## src/rtl/frame_capture_pkg.sv

```systemverilog
`default_nettype none
// +----------------------------------------------------------------------+
// | frame_capture_pkg : shared types and constants for frame_capture_ctrl |
// | Revision 1.0                                                          |
// +----------------------------------------------------------------------+
package frame_capture_pkg;

  typedef enum logic [1:0] {
    IDLE     = 2'd0,
    WAIT_SOF = 2'd1,
    PASS     = 2'd2,
    DROP     = 2'd3
  } state_t;

  localparam logic [1:0] MODE_STOP   = 2'd0;
  localparam logic [1:0] MODE_CONT   = 2'd1;
  localparam logic [1:0] MODE_SINGLE = 2'd2;

  localparam int DEF_DATA_W     = 10;
  localparam int DEF_LINE_CNT_W = 10;
  localparam int DEF_FCNT_W     = 16;
  localparam int WIDTH_CNT_W    = 12;

endpackage
`default_nettype wire

```

## src/rtl/frame_capture_ctrl_axis_out_reg.sv

```systemverilog
`default_nettype none
// +----------------------------------------------------------------------+
// | axis_out_reg : single-entry AXI-Stream output register               |
// | Revision 1.0                                                          |
// +----------------------------------------------------------------------+
module axis_out_reg #(
  parameter int W = 12
) (
  input  logic         clk,
  input  logic         rst,
  input  logic         load,
  input  logic [W-1:0] load_data,
  input  logic         ready,
  output logic         valid,
  output logic [W-1:0] data,
  output logic         full
);

  logic         valid_q, valid_d;
  logic [W-1:0] data_q, data_d;

  always_comb begin
    valid_d = valid_q;
    data_d  = data_q;
    if (valid_q && ready) valid_d = 1'b0;
    // A load in the same cycle as a drain keeps the register valid.
    if (load) begin
      valid_d = 1'b1;
      data_d  = load_data;
    end
  end

  always_ff @(posedge clk) begin
    if (rst) begin
      valid_q <= 1'b0;
      data_q  <= '0;
    end else begin
      valid_q <= valid_d;
      data_q  <= data_d;
    end
  end

  assign valid = valid_q;
  assign data  = data_q;
  assign full  = valid_q & ~ready;

endmodule
`default_nettype wire

```

## src/rtl/frame_capture_ctrl.sv

```systemverilog
`default_nettype none
// +----------------------------------------------------------------------+
// | frame_capture_ctrl : frame-aligned capture sequencer for VDMA writes  |
// | Option: FRAME_CAPTURE_CTRL_LINE_STATS_EN adds line width statistics   |
// | Revision 1.0                                                          |
// +----------------------------------------------------------------------+
module frame_capture_ctrl
  import frame_capture_pkg::*;
#(
  parameter int DATA_W     = DEF_DATA_W,
  parameter int LINE_CNT_W = DEF_LINE_CNT_W,
  parameter int FCNT_W     = DEF_FCNT_W
) (
  input  logic                  clk,
  input  logic                  rst,
  input  logic                  s_axis_tvalid,
  input  logic [DATA_W-1:0]     s_axis_tdata,
  input  logic                  s_axis_tuser,
  input  logic                  s_axis_tlast,
  output logic                  m_axis_tvalid,
  input  logic                  m_axis_tready,
  output logic [DATA_W-1:0]     m_axis_tdata,
  output logic                  m_axis_tuser,
  output logic                  m_axis_tlast,
  input  logic [1:0]            ctrl_mode,
  input  logic                  ctrl_start,
  input  logic [LINE_CNT_W-1:0] cfg_height,
  input  logic [7:0]            cfg_skip,
  input  logic                  status_clear,
  output logic                  busy,
  output logic [FCNT_W-1:0]     frame_count,
  output logic                  err_short,
  output logic                  err_overflow
`ifdef FRAME_CAPTURE_CTRL_LINE_STATS_EN
  ,
  output logic [WIDTH_CNT_W-1:0] last_width,
  output logic                   err_width
`endif
);

  state_t                state_q, state_d;
  logic [7:0]            skip_q, skip_d;
  logic [LINE_CNT_W-1:0] line_q, line_d;
  logic                  single_q, single_d;
  logic [FCNT_W-1:0]     fcnt_q, fcnt_d;
  logic                  err_short_q, err_short_d;
  logic                  err_ovf_q, err_ovf_d;

  logic                  sof;
  logic                  mode_stop;
  logic [LINE_CNT_W-1:0] height_eff;
  logic                  take_sof;
  logic                  fwd;
  logic                  first;
  logic [LINE_CNT_W-1:0] line_base;
  logic [LINE_CNT_W-1:0] line_next;
  logic                  load;
  logic                  out_full;

`ifdef FRAME_CAPTURE_CTRL_LINE_STATS_EN
  logic [WIDTH_CNT_W-1:0] beat_cnt_q, beat_cnt_d;
  logic [WIDTH_CNT_W-1:0] first_w_q, first_w_d;
  logic [WIDTH_CNT_W-1:0] last_w_q, last_w_d;
  logic [WIDTH_CNT_W-1:0] cur_w;
  logic                   err_width_q, err_width_d;
`endif

  assign sof        = s_axis_tvalid & s_axis_tuser;
  assign mode_stop  = (ctrl_mode != MODE_CONT) && (ctrl_mode != MODE_SINGLE);
  assign height_eff = (cfg_height == '0) ? {{(LINE_CNT_W-1){1'b0}}, 1'b1} : cfg_height;

  always_comb begin
    state_d     = state_q;
    skip_d      = skip_q;
    line_d      = line_q;
    single_d    = single_q;
    fcnt_d      = fcnt_q;
    err_short_d = err_short_q;
    err_ovf_d   = err_ovf_q;
    take_sof    = 1'b0;
    fwd         = 1'b0;
    first       = 1'b0;
    load        = 1'b0;
    line_base   = line_q;
    line_next   = line_q;
`ifdef FRAME_CAPTURE_CTRL_LINE_STATS_EN
    beat_cnt_d  = beat_cnt_q;
    first_w_d   = first_w_q;
    last_w_d    = last_w_q;
    err_width_d = err_width_q;
    cur_w       = '0;
`endif

    case (state_q)
      IDLE: begin
        if (ctrl_mode == MODE_CONT) begin
          state_d = WAIT_SOF;
          skip_d  = 8'd0;
        end else if (ctrl_mode == MODE_SINGLE && ctrl_start) begin
          state_d  = WAIT_SOF;
          skip_d   = 8'd0;
          single_d = 1'b1;
        end
      end
      WAIT_SOF: begin
        if (mode_stop) state_d = IDLE;
        else if (sof)  take_sof = 1'b1;
      end
      PASS: begin
        if (sof) begin
          err_short_d = 1'b1;
          if (mode_stop) state_d = IDLE;
          else           take_sof = 1'b1;
        end else if (s_axis_tvalid) begin
          fwd = 1'b1;
        end
      end
      default: begin
        if (sof) begin
          if (mode_stop) state_d = IDLE;
          else           take_sof = 1'b1;
        end
      end
    endcase

    // Frame-start decision shared by WAIT_SOF, DROP and the short-frame restart.
    if (take_sof) begin
      if (skip_q == 8'd0) begin
        fwd   = 1'b1;
        first = 1'b1;
      end else begin
        skip_d  = skip_q - 8'd1;
        state_d = WAIT_SOF;
      end
    end

    if (fwd) begin
      if (out_full) begin
        err_ovf_d = 1'b1;
        state_d   = DROP;
      end else begin
        load      = 1'b1;
        line_base = first ? '0 : line_q;
        line_next = line_base + 1'b1;
        if (first) begin
          skip_d  = cfg_skip;
          line_d  = '0;
          state_d = PASS;
        end
        if (s_axis_tlast) begin
          if (line_next == height_eff) begin
            fcnt_d  = fcnt_q + 1'b1;
            line_d  = '0;
            state_d = (single_q || ctrl_mode != MODE_CONT) ? IDLE : WAIT_SOF;
          end else begin
            line_d = line_next;
          end
        end
`ifdef FRAME_CAPTURE_CTRL_LINE_STATS_EN
        cur_w = (first ? '0 : beat_cnt_q) + 1'b1;
        if (s_axis_tlast) begin
          last_w_d   = cur_w;
          beat_cnt_d = '0;
          if (line_base == '0)        first_w_d   = cur_w;
          else if (cur_w != first_w_q) err_width_d = 1'b1;
        end else begin
          beat_cnt_d = cur_w;
        end
`endif
      end
    end

    if (state_d == IDLE) single_d = 1'b0;

    if (status_clear) begin
      fcnt_d      = '0;
      err_short_d = 1'b0;
      err_ovf_d   = 1'b0;
`ifdef FRAME_CAPTURE_CTRL_LINE_STATS_EN
      err_width_d = 1'b0;
`endif
    end
  end

  always_ff @(posedge clk) begin
    if (rst) begin
      state_q     <= IDLE;
      skip_q      <= 8'd0;
      line_q      <= '0;
      single_q    <= 1'b0;
      fcnt_q      <= '0;
      err_short_q <= 1'b0;
      err_ovf_q   <= 1'b0;
    end else begin
      state_q     <= state_d;
      skip_q      <= skip_d;
      line_q      <= line_d;
      single_q    <= single_d;
      fcnt_q      <= fcnt_d;
      err_short_q <= err_short_d;
      err_ovf_q   <= err_ovf_d;
    end
  end

`ifdef FRAME_CAPTURE_CTRL_LINE_STATS_EN
  always_ff @(posedge clk) begin
    if (rst) begin
      beat_cnt_q  <= '0;
      first_w_q   <= '0;
      last_w_q    <= '0;
      err_width_q <= 1'b0;
    end else begin
      beat_cnt_q  <= beat_cnt_d;
      first_w_q   <= first_w_d;
      last_w_q    <= last_w_d;
      err_width_q <= err_width_d;
    end
  end

  assign last_width = last_w_q;
  assign err_width  = err_width_q;
`endif

  logic [DATA_W+1:0] out_data;

  axis_out_reg #(
    .W (DATA_W + 2)
  ) u_out_reg (
    .clk       (clk),
    .rst       (rst),
    .load      (load),
    .load_data ({s_axis_tuser, s_axis_tlast, s_axis_tdata}),
    .ready     (m_axis_tready),
    .valid     (m_axis_tvalid),
    .data      (out_data),
    .full      (out_full)
  );

  assign m_axis_tuser = out_data[DATA_W+1];
  assign m_axis_tlast = out_data[DATA_W];
  assign m_axis_tdata = out_data[DATA_W-1:0];

  assign busy         = (state_q != IDLE);
  assign frame_count  = fcnt_q;
  assign err_short    = err_short_q;
  assign err_overflow = err_ovf_q;

endmodule
`default_nettype wire

```

## config.mk

```make
export PLATFORM = ihp-sg13g2
export DESIGN_NAME = frame_capture_ctrl
export DESIGN_NICKNAME = d
export VERILOG_FILES = /design/src/rtl/frame_capture_pkg.sv /design/src/rtl/frame_capture_ctrl_axis_out_reg.sv /design/src/rtl/frame_capture_ctrl.sv
export SDC_FILE = /design/constraint.sdc
export NUM_CORES = 1
export LEC_CHECK = 0
export ABC_AREA = 1
export ABC_CLOCK_PERIOD_IN_PS = 6000
export BUFFER_PORTS_ARGS = -buffer_cell sg13g2_buf_2
export CAP_MARGIN = 20
export CORE_ASPECT_RATIO = 0.5
export CORE_MARGIN = 18
export CORE_UTILIZATION = 40
export CTS_CLUSTER_DIAMETER = 60
export DETAILED_ROUTE_END_ITERATION = 10
export GPL_TIMING_DRIVEN = 0
export PLACE_DENSITY = 0.67
export SYNTH_ARGS = -nofsm -noshare
export SYNTH_HDL_FRONTEND = slang
export SYNTH_SLANG_ARGS = --single-unit
```

## constraint.sdc

```tcl
create_clock -name clk -period 6 [get_ports clk]
set_clock_uncertainty 0.2 [all_clocks]
set_input_delay 0.9 -clock clk [delete_from_list [all_inputs] [get_ports clk]]
set_output_delay 0.9 -clock clk [all_outputs]
set_load 0.005 [all_outputs]
```

==> flow_summary.ini, run 1 <==
[status]
outcome = finished, final reports clean

[synth]
avgSynthCellArea_um2 = 13.2
synth_cells = 427
synth-main-ff-cell = dfrbpq_1
netlist_top_cells_area = dfrbpq_1 45%, nand2_1 11%, a21oi_1 9.7%
synth_xor_area_frac = 0.0232
yosysTopAreaCell = dfrbpq_1
yosysUniqueCellTypes = 25
synth-compound-area-share = 0.160
synth_top_area_share = 0.452
yosys-mux-area-fraction = 0
ys_seq_area_frac = 0.452
ys_ff_latch = 52
synth_comb_area_leader = simple AND/OR/NAND/NOR gates
yosys-top-cells-count = 86 x nand2_1, 63 x inv_1, 60 x a21oi_1
synth_simple_gate_area_frac = 0.286
yosys_warnings = 1
synthMostInstantiatedCell = nand2_1
syn_area_mm2 = 0.00564

[sta]
slew_headroom = 0.807
timing.final.ws_setup_ns = 2.66
timing.final.crit_period_ns = 3.34
maxSlewViolCount = 0
fin_crit_sh = 0.556
setup_tns_ns = 0
setup_viol = 0
worst_pin_slew_ns = 0.484
max_clock_freq_mhz = 300
rsz0062_at_grt = no
hold_viol = 0
drv_fanout = 0

[clocking]
clkTransAtPathRegs_ns = 0.03
postCtsHoldBufs = 0
cts_root_buffer = buf_8
cts_resized = 0
clockBufferDepth = 2
postCtsSetupRepairBufs = 0
cts.sinks = 52
clk_latency_ns = 0.18
htree_num_levels = 3
cts_made_buffers = 9
cts_tree = built

[run]
max_cap_violations = 0

[grt]
grt_pass1_wl_um = 18800
antenna_found_initial = 0
grt_overflow = 0
grt_pass1_vias = 3100
grt_max_degree = 9
grt.total_usage = 0.0669

[setup_path]
crit_start = ctrl_mode[0]
cp_slowest_cell = buf_1
crit_required_ns = 5.86
path_max_fanout = 8
reg2reg_slack_ns = 3.16
worstSetupPathType = in2reg
crit_chain = buf_2 > inv_1 > nor2_1 > nor2_1 > nor3_2 > nand2_2 > buf_4 > buf_1 > nand2_1 > inv_1 > nand4_1 > nor2_1 > nand2_1 > nand2_1 > xnor2_1 > nor2_2 > nand2_2 > nor2_2 > buf_8 > buf_1 > nand3_1 > nand2_1 > nor2_1
crit_path_end_kind = flop
start_kind = primary input
crit_arrival_ns = 3.20
critPathMaxStageDelay_ns = 0.20
reg2reg_from = skip_q[0]

[drt]
wirelength_metal2_um = 6330
metal3_wirelength_um = 5570
dr.pass1.iters = 4
vias = 2982
remaining_drc_errors = 0
metal4_length_um = 63
drt-total-wl_um = 12000
dr.first_iter.drc_count = 110
wl_per_cell_um = 20.8
ant_nets = 0
vias_per_cell = 5.19

[final_layout]
area_growth_pct = 23.7
fin_nets = 611
drive_gt1_frac = 0.165
fillers = 826
antenna_cells = 0
multi_input_area_mm2 = 0.00265
register_area_mm2 = 0.00255

[power]
leakage_nw = 414
irDropWorstVdd_v = 0.00556
powerDensity_mw_per_mm2 = 104

[placed_design]
hpwl_um = 9570
place_ws_ns = 2.50
gp_congestion = 0.488
portBuffers = 69

[die]
die_area_mm2 = 0.0245
taps = 0
rows = 21
initial_core_util = 0.424
die_y_um = 120
die_w_um = 204
core-area_mm2 = 0.0133
ioPinCount = 70

[min_path]
hold_start = u_out_reg.data[8]
min_path_type = reg2reg
==> stage by stage <==
stage / area (um2) / hold WS, ns / util / instances / total power (W)
finish: 6980 / 0.0850 / 0.525 / 575 / 0.000729
global route: 6980 / 0.106 / 0.525 / 575 / 0.000754
CTS: 6980 / 0.0905 / 0.525 / 575 / 0.000734
detailed placement: 6740 / 0.0812 / 0.507 / 562 / 0.000531
global placement: 6640 / 0.0756 / 0.499 / 547 / 0.000529
floorplan: 6010 / 0.0693 / - / 478 / 0.000510
==> worst max-delay path, delay by kind of cell <==
family / cells / cell delay [ns]
AND/OR/NAND/NOR: 15 / 1.45
buffers and inverters: 7 / 0.76
XOR/XNOR: 1 / 0.08
==> final timing paths <==
kind,endpoint,cells after the start
worst max-delay path,frame_count[9],23
worst min-delay path,u_out_reg.data[8],2
worst max register to register,frame_count[9],23
worst min register to register,u_out_reg.data[8],2
==> cell usage in the layout (no fill, tap or decap) <==
cell / netlist / final
nand2_2: 6 / 6
buf_1: 8 / 23
xor2_1: 4 / 4
nor2_1: 35 / 35
a21oi_2: 1 / 1
inv_1: 63 / 67
a21oi_1: 60 / 60
a21o_1: 4 / 4
nor2b_1: 7 / 7
buf_4: 1 / 1
tiehi: 1 / 52
nand2b_1: 9 / 9
o21ai_1: 26 / 26
xnor2_1: 5 / 5
buf_8: 1 / 10
nor3_1: 5 / 5
nor2_2: 6 / 6
buf_2: 0 / 69
nand3_1: 28 / 28
dfrbpq_1: 52 / 52
nand2_1: 86 / 86
nor3_2: 2 / 2
and2_1: 1 / 1
nor4_1: 3 / 3
nand4_1: 8 / 8
a22oi_1: 5 / 5
==> state kept, by name (all words and copies together) (netlist names), 2 cells and up <==
name / count
state_q: 2
skip_q: 8
u_out_reg.data: 12
line_q: 10
frame_count: 16
==> cell families (layout without fill, tap and decap cells) <==
| family | Yosys count | count (layout) |
|---|---|---|
| AO/OA/AOI/OAI | 96 | 96 |
| XOR/XNOR | 9 | 9 |
| buffers and inverters | 73 | 170 |
| flip-flops | 52 | 52 |
| other | 1 | 52 |
| AND/OR/NAND/NOR | 196 | 196 |
==> final cells by class <==
cell class	instances	share of cell area
buffer	10	0.0138
clock buffer	9	0.0304
clock inverter	4	0.00312
inverter	63	0.0491
multi-input combinational	301	0.379
sequential	52	0.365
tie	52	0.0541
timing repair buffer	84	0.105
==> power breakdown <==
part	switching, W	internal, W
Clock	0.0000896	0.000112
Sequential	0.00000232	0.000477
Combinational	0.0000298	0.0000181
Total	0.000122	0.000607
==> metal layers <==
metal / up-vias / share of wire / global-route usage
Metal5: - / 0 / 0
Metal4: 0 / 0.0053 / 0
Metal3: 22 / 0.47 / 0.114
Metal2: 1287 / 0.53 / 0.159
Metal1: 1673 / - / -
(Power assumes the default switching activity.)
==> run 2, diff against run 1 <==
- ABC_AREA: 1 -> 0
- ABC_CLOCK_PERIOD_IN_PS: 6000 -> 3300
- PLACE_DENSITY: 0.67 -> 0.66
- clock period: 6 -> 3.3 ns (I/O delays scaled with it)
==> flow_summary.ini, run 2 <==
[status]
outcome = finished, final reports clean

[synth]
yosysUniqueCellTypes = 33
synth-compound-area-share = 0.137
synth_top_area_share = 0.409
syn_area_mm2 = 0.00622
ys_ff_latch = 52
synthMostInstantiatedCell = nand2_1
synth_xor_area_frac = 0.0280
avgSynthCellArea_um2 = 14.1
synth_simple_gate_area_frac = 0.320
synth_comb_area_leader = simple AND/OR/NAND/NOR gates
yosysTopAreaCell = dfrbpq_1
yosys-mux-area-fraction = 0.0350
yosys-top-cells-count = 66 x nand2_1, 52 x dfrbpq_1, 45 x nor2_1
synth_cells = 442
synth-main-ff-cell = dfrbpq_1
netlist_top_cells_area = dfrbpq_1 41%, nand2_1 7.7%, a21oi_1 5.5%
yosys_warnings = 1
ys_seq_area_frac = 0.409

[sta]
maxSlewViolCount = 0
fin_crit_sh = 0.792
rsz0062_at_grt = no
setup_tns_ns = 0
worst_pin_slew_ns = 0.382
drv_fanout = 0
hold_viol = 0
timing.final.crit_period_ns = 2.61
setup_viol = 0
slew_headroom = 0.848
max_clock_freq_mhz = 383

[drt]
drt-total-wl_um = 13500
dr.first_iter.drc_count = 159
ant_nets = 0
wirelength_metal2_um = 7190
dr.pass1.iters = 4
remaining_drc_errors = 0
metal3_wirelength_um = 6190
wl_per_cell_um = 22.6
vias_per_cell = 5.53
vias = 3293
metal4_length_um = 97

[die]
ioPinCount = 70
die_w_um = 212
core-area_mm2 = 0.0153
rows = 23
die_y_um = 124
die_area_mm2 = 0.0264
initial_core_util = 0.407
taps = 0

[clocking]
cts_made_buffers = 9
clockBufferDepth = 2
clkTransAtPathRegs_ns = 0.03
clk_latency_ns = 0.18
cts_tree = built
postCtsHoldBufs = 0
htree_num_levels = 3
postCtsSetupRepairBufs = 0
cts.sinks = 52
cts_resized = 0
cts_root_buffer = buf_8

[power]
p_total_w = 0.00137
p_switching_w = 0.000242
leakage_nw = 507
power_frac_seq = 0.639
irDropWorstVdd_v = 0.00346
clock_power_share = 0.268
powerDensity_mw_per_mm2 = 180
power_frac_comb = 0.093
power.share.switching = 0.177
p_int_w = 0.00113

[run]
max_cap_violations = 0

[grt]
grt_pass1_vias = 3369
antenna_found_initial = 0
grt_max_degree = 9
grt_pass1_wl_um = 21100
grt.total_usage = 0.0690
grt_overflow = 0

[final_layout]
largest_register_ffs = 16
final_area_mm2 = 0.00760
fin_nets = 632
layout_common_cells = 77 x buf_2, 66 x nand2_1, 52 x dfrbpq_1, 52 x tiehi, 45 x nor2_1
final_util = 0.498
final_common_cell = buf_2
fillers = 928
area_growth_pct = 22.2
antenna_cells = 0
drive_gt1_frac = 0.163

[setup_path]
path_max_fanout = 8
crit_required_ns = 3.16
crit_arrival_ns = 2.47
worstSetupPathType = in2reg
crit_path_end_kind = flop
start_kind = primary input

[placed_design]
place_area_mm2 = 0.00737
gp_congestion = 0.487
portBuffers = 68
hpwl_um = 10700

[min_path]
min_path_type = reg2reg
run 2: cell types whose count changed after synthesis, sizes merged, moves of 7 or more:
| cell | change |
|---|---|
| inv | -36 |
| mux2 | +12 |
| and2 | +7 |
| buf | +23 |
| nor3 | +10 |
| nor4 | +8 |
| a21oi | -21 |
| or3 | +7 |
| nand3 | -19 |
| nand3b | +8 |
| nand2 | -26 |
run 2: critical path, cell delays in order:
cell and delay [ns]:
buf_2 0.07, xor2_1 0.14, nand4_1 0.13, buf_1 0.14
a21oi_2 0.12, buf_1 0.23, nand2_1 0.13, nand4_1 0.09
nor2b_1 0.18, nand3_1 0.10, buf_2 0.14, buf_4 0.10
buf_1 0.14, nor3_2 0.10, mux2_1 0.18
run 2: metrics by stage:
step	std cells	hold WS [ns]	setup slack [ns]
3_5_place_dp	583	0.0886	0.503
3_3_place_gp	561	0.0839	0.661
2_1_floorplan	493	0.0693	1.09
6_report	596	0.0931	0.687
4_1_cts	596	0.0990	0.699
5_1_grt	596	0.112	0.486
run 2: per-layer routing:
metal | up-vias | part of all wire | GRT usage
Metal1 | 1811 | - | -
Metal2 | 1453 | 0.53 | 0.162
Metal3 | 29 | 0.46 | 0.119
Metal4 | 0 | 0.0072 | 0
Metal5 | - | 0 | 0
run 2: logic make-up (layout without fill, tap and decap cells):
group	count (synthesis)	in the layout
AO/OA/AOI/OAI	85	85
XOR/XNOR	12	12
buffers and inverters	60	163
flip-flops	52	52
multiplexers	12	12
other	1	52
AND/OR/NAND/NOR	220	220
run 2: power groups by stage:
stage | sequential (W) | combinational (W) | clock (W)
after floorplan | 0.000883 | 0.0000785 | 0
after global placement | 0.000884 | 0.000119 | 0
after detailed placement | 0.000884 | 0.000125 | 0
after CTS | 0.000875 | 0.000126 | 0.000379
after global routing | 0.000876 | 0.000143 | 0.000400
final | 0.000876 | 0.000127 | 0.000368
run 2: worst paths after layout:
check | end | slack (ns) | start | cells past startpoint
worst max-delay path | frame_count[14] | 0.69 | ctrl_mode[0] | 15
worst min-delay path | err_short | 0.09 | err_short | 2
worst max register to register | frame_count[14] | 0.71 | skip_q[0] | 13
worst min register to register | err_short | 0.09 | err_short | 2
run 2: area by class of cell:
type / count / area [um2] / share of cell area
Tie cell: 52 / 377 / 0.0496
Sequential cell: 52 / 2550 / 0.335
Buffer: 33 / 285 / 0.0375
Timing Repair Buffer: 90 / 777 / 0.102
Clock buffer: 9 / 212 / 0.0279
Multi-Input combinational cell: 329 / 3240 / 0.426
Clock inverter: 4 / 21.8 / 0.00286
Inverter: 27 / 147 / 0.0193
==> run 3, diff against run 2 <==
- ABC_CLOCK_PERIOD_IN_PS: 3300 -> 2200
- PLACE_DENSITY: 0.66 -> 0.68
- clock period: 3.3 -> 2.2 ns (I/O delays scaled with it)
==> flow_summary.ini, run 3 (synthesis results as in run 2) <==
[grt]
grt_max_degree = 9
antenna_found_initial = 0
grt.total_usage = 0.0737
grt_pass1_wl_um = 22400
grt_pass1_vias = 3570
grt_overflow = 0

[setup_path]
start_kind = flop
worstRegToRegCells = 16
crit_path_end_kind = flop
crit_arrival_ns = 2.12
critPathMaxStageDelay_ns = 0.19
crit_chain = buf_2 > buf_8 > and4_1 > buf_8 > buf_8 > nand4_1 > nor3_2 > o21ai_1 > nand4_1 > nor2b_2 > nand3_1 > buf_4 > buf_8 > buf_16 > nor3_2 > mux2_1
crit_top_cell = buf_8
path_max_fanout = 5
cp_slowest_cell = and4_1
crit_required_ns = 2.06
worstSetupPathType = reg2reg

[min_path]
hold_depth = 2
min_path_type = reg2reg

[clocking]
clk_latency_ns = 0.18
postCtsHoldBufs = 0
cts_root_buffer = buf_8
cts_tree = built
cts_made_buffers = 9
clkTransAtPathRegs_ns = 0.03
cts.sinks = 52
clockBufferDepth = 2
htree_num_levels = 3

[final_layout]
fillers = 902
fin_nets = 686
final_common_cell = buf_2
antenna_cells = 0
largest_register_ffs = 16
drive_gt1_frac = 0.215
layout_common_cells = 87 x buf_2, 71 x buf_1, 66 x nand2_1
final_util = 0.547
area_growth_pct = 34.4

[sta]
setup_viol = 13
maxSlewViolCount = 0
hold_viol = 0
slew_headroom = 0.853
setup_tns_ns = -0.316
fin_crit_sh = 1.03
max_clock_freq_mhz = 442
timing.final.ws_setup_ns = -0.0607
worst_pin_slew_ns = 0.369
rsz0062_at_grt = yes
drv_fanout = 0
timing.final.crit_period_ns = 2.26
holdWs_ns = 0.0924

[status]
outcome = finished with violations
violations = negative setup slack

[die]
die_w_um = 212
die_area_mm2 = 0.0264
core-area_mm2 = 0.0153
taps = 0
initial_core_util = 0.407
ioPinCount = 70
rows = 23
die_y_um = 124

[drt]
dr.pass1.iters = 4
vias_per_cell = 5.64
wirelength_metal2_um = 8260
wl_per_cell_um = 23.0
remaining_drc_errors = 0
metal4_length_um = 577
vias = 3669
metal3_wirelength_um = 6070
dr.first_iter.drc_count = 164
ant_nets = 0
drt-total-wl_um = 15000

[placed_design]
portBuffers = 68
gp_congestion = 0.494
hpwl_um = 10900

[power]
powerDensity_mw_per_mm2 = 249
irDropWorstVdd_v = 0.00975
leakage_nw = 470

[run]
max_cap_violations = 0
run 3: report_power, final:
| group | switching, W | internal, W |
|---|---|---|
| clock | 0.000244 | 0.000307 |
| combinational | 0.000124 | 0.0000956 |
| sequential | 0.00000797 | 0.00131 |
| total | 0.000376 | 0.00171 |
run 3: layer usage:
metal / vias to the layer above / track usage / share of wire
Metal4: 4 / 0.000848 / 0.039
Metal3: 111 / 0.116 / 0.41
Metal5: - / 0 / 0.0029
Metal1: 1919 / - / -
Metal2: 1635 / 0.186 / 0.55
run 3: metrics by stage:
step           power (W)  setup WS (ns)  cell area, um2  std cells
2_1_floorplan    0.00144          0.159            6590        493
3_3_place_gp     0.00150         -0.291            7210        561
3_5_place_dp     0.00152         -0.464            7370        583
4_1_cts          0.00209       0.000128            8000        628
5_1_grt          0.00216         -0.187            8360        650
6_report         0.00209        -0.0607            8360        650
run 3: worst paths after layout:
kind                                start         endpoint  slack, ns
worst min-delay path            err_short        err_short       0.09
worst min register to register  err_short        err_short       0.09
worst max register to register  line_q[0]  frame_count[14]      -0.06
worst max-delay path            line_q[0]  frame_count[14]      -0.06
run 3: area by class of cell:
class / count / area [um2] / area share
inverters: 27 / 147 / 0.0176
clock buffers: 9 / 212 / 0.0254
tie cells: 52 / 377 / 0.0451
multi-input cells: 329 / 3340 / 0.399
clock inverters: 4 / 21.8 / 0.00260
repair buffers: 148 / 1420 / 0.170
flip-flops and latches: 52 / 2550 / 0.306
plain buffers: 29 / 292 / 0.0349
run 3: worst max-delay path, delay by kind of cell, from the launching register on:
family | cells | cell delay, ns
mux | 1 | 0.18
simple gates | 7 | 0.91
flops | 1 | 0.18
buf+inv | 7 | 0.58
compound gates | 1 | 0.08
run 3: timing repair:
item | 4_1_cts | 5_1_grt
setup buffers | 36 | 24
resized for setup | 27 | 29
cloned | 0 | 0
pin swaps | 14 | 30
setup endpoints to repair | 29 | 27
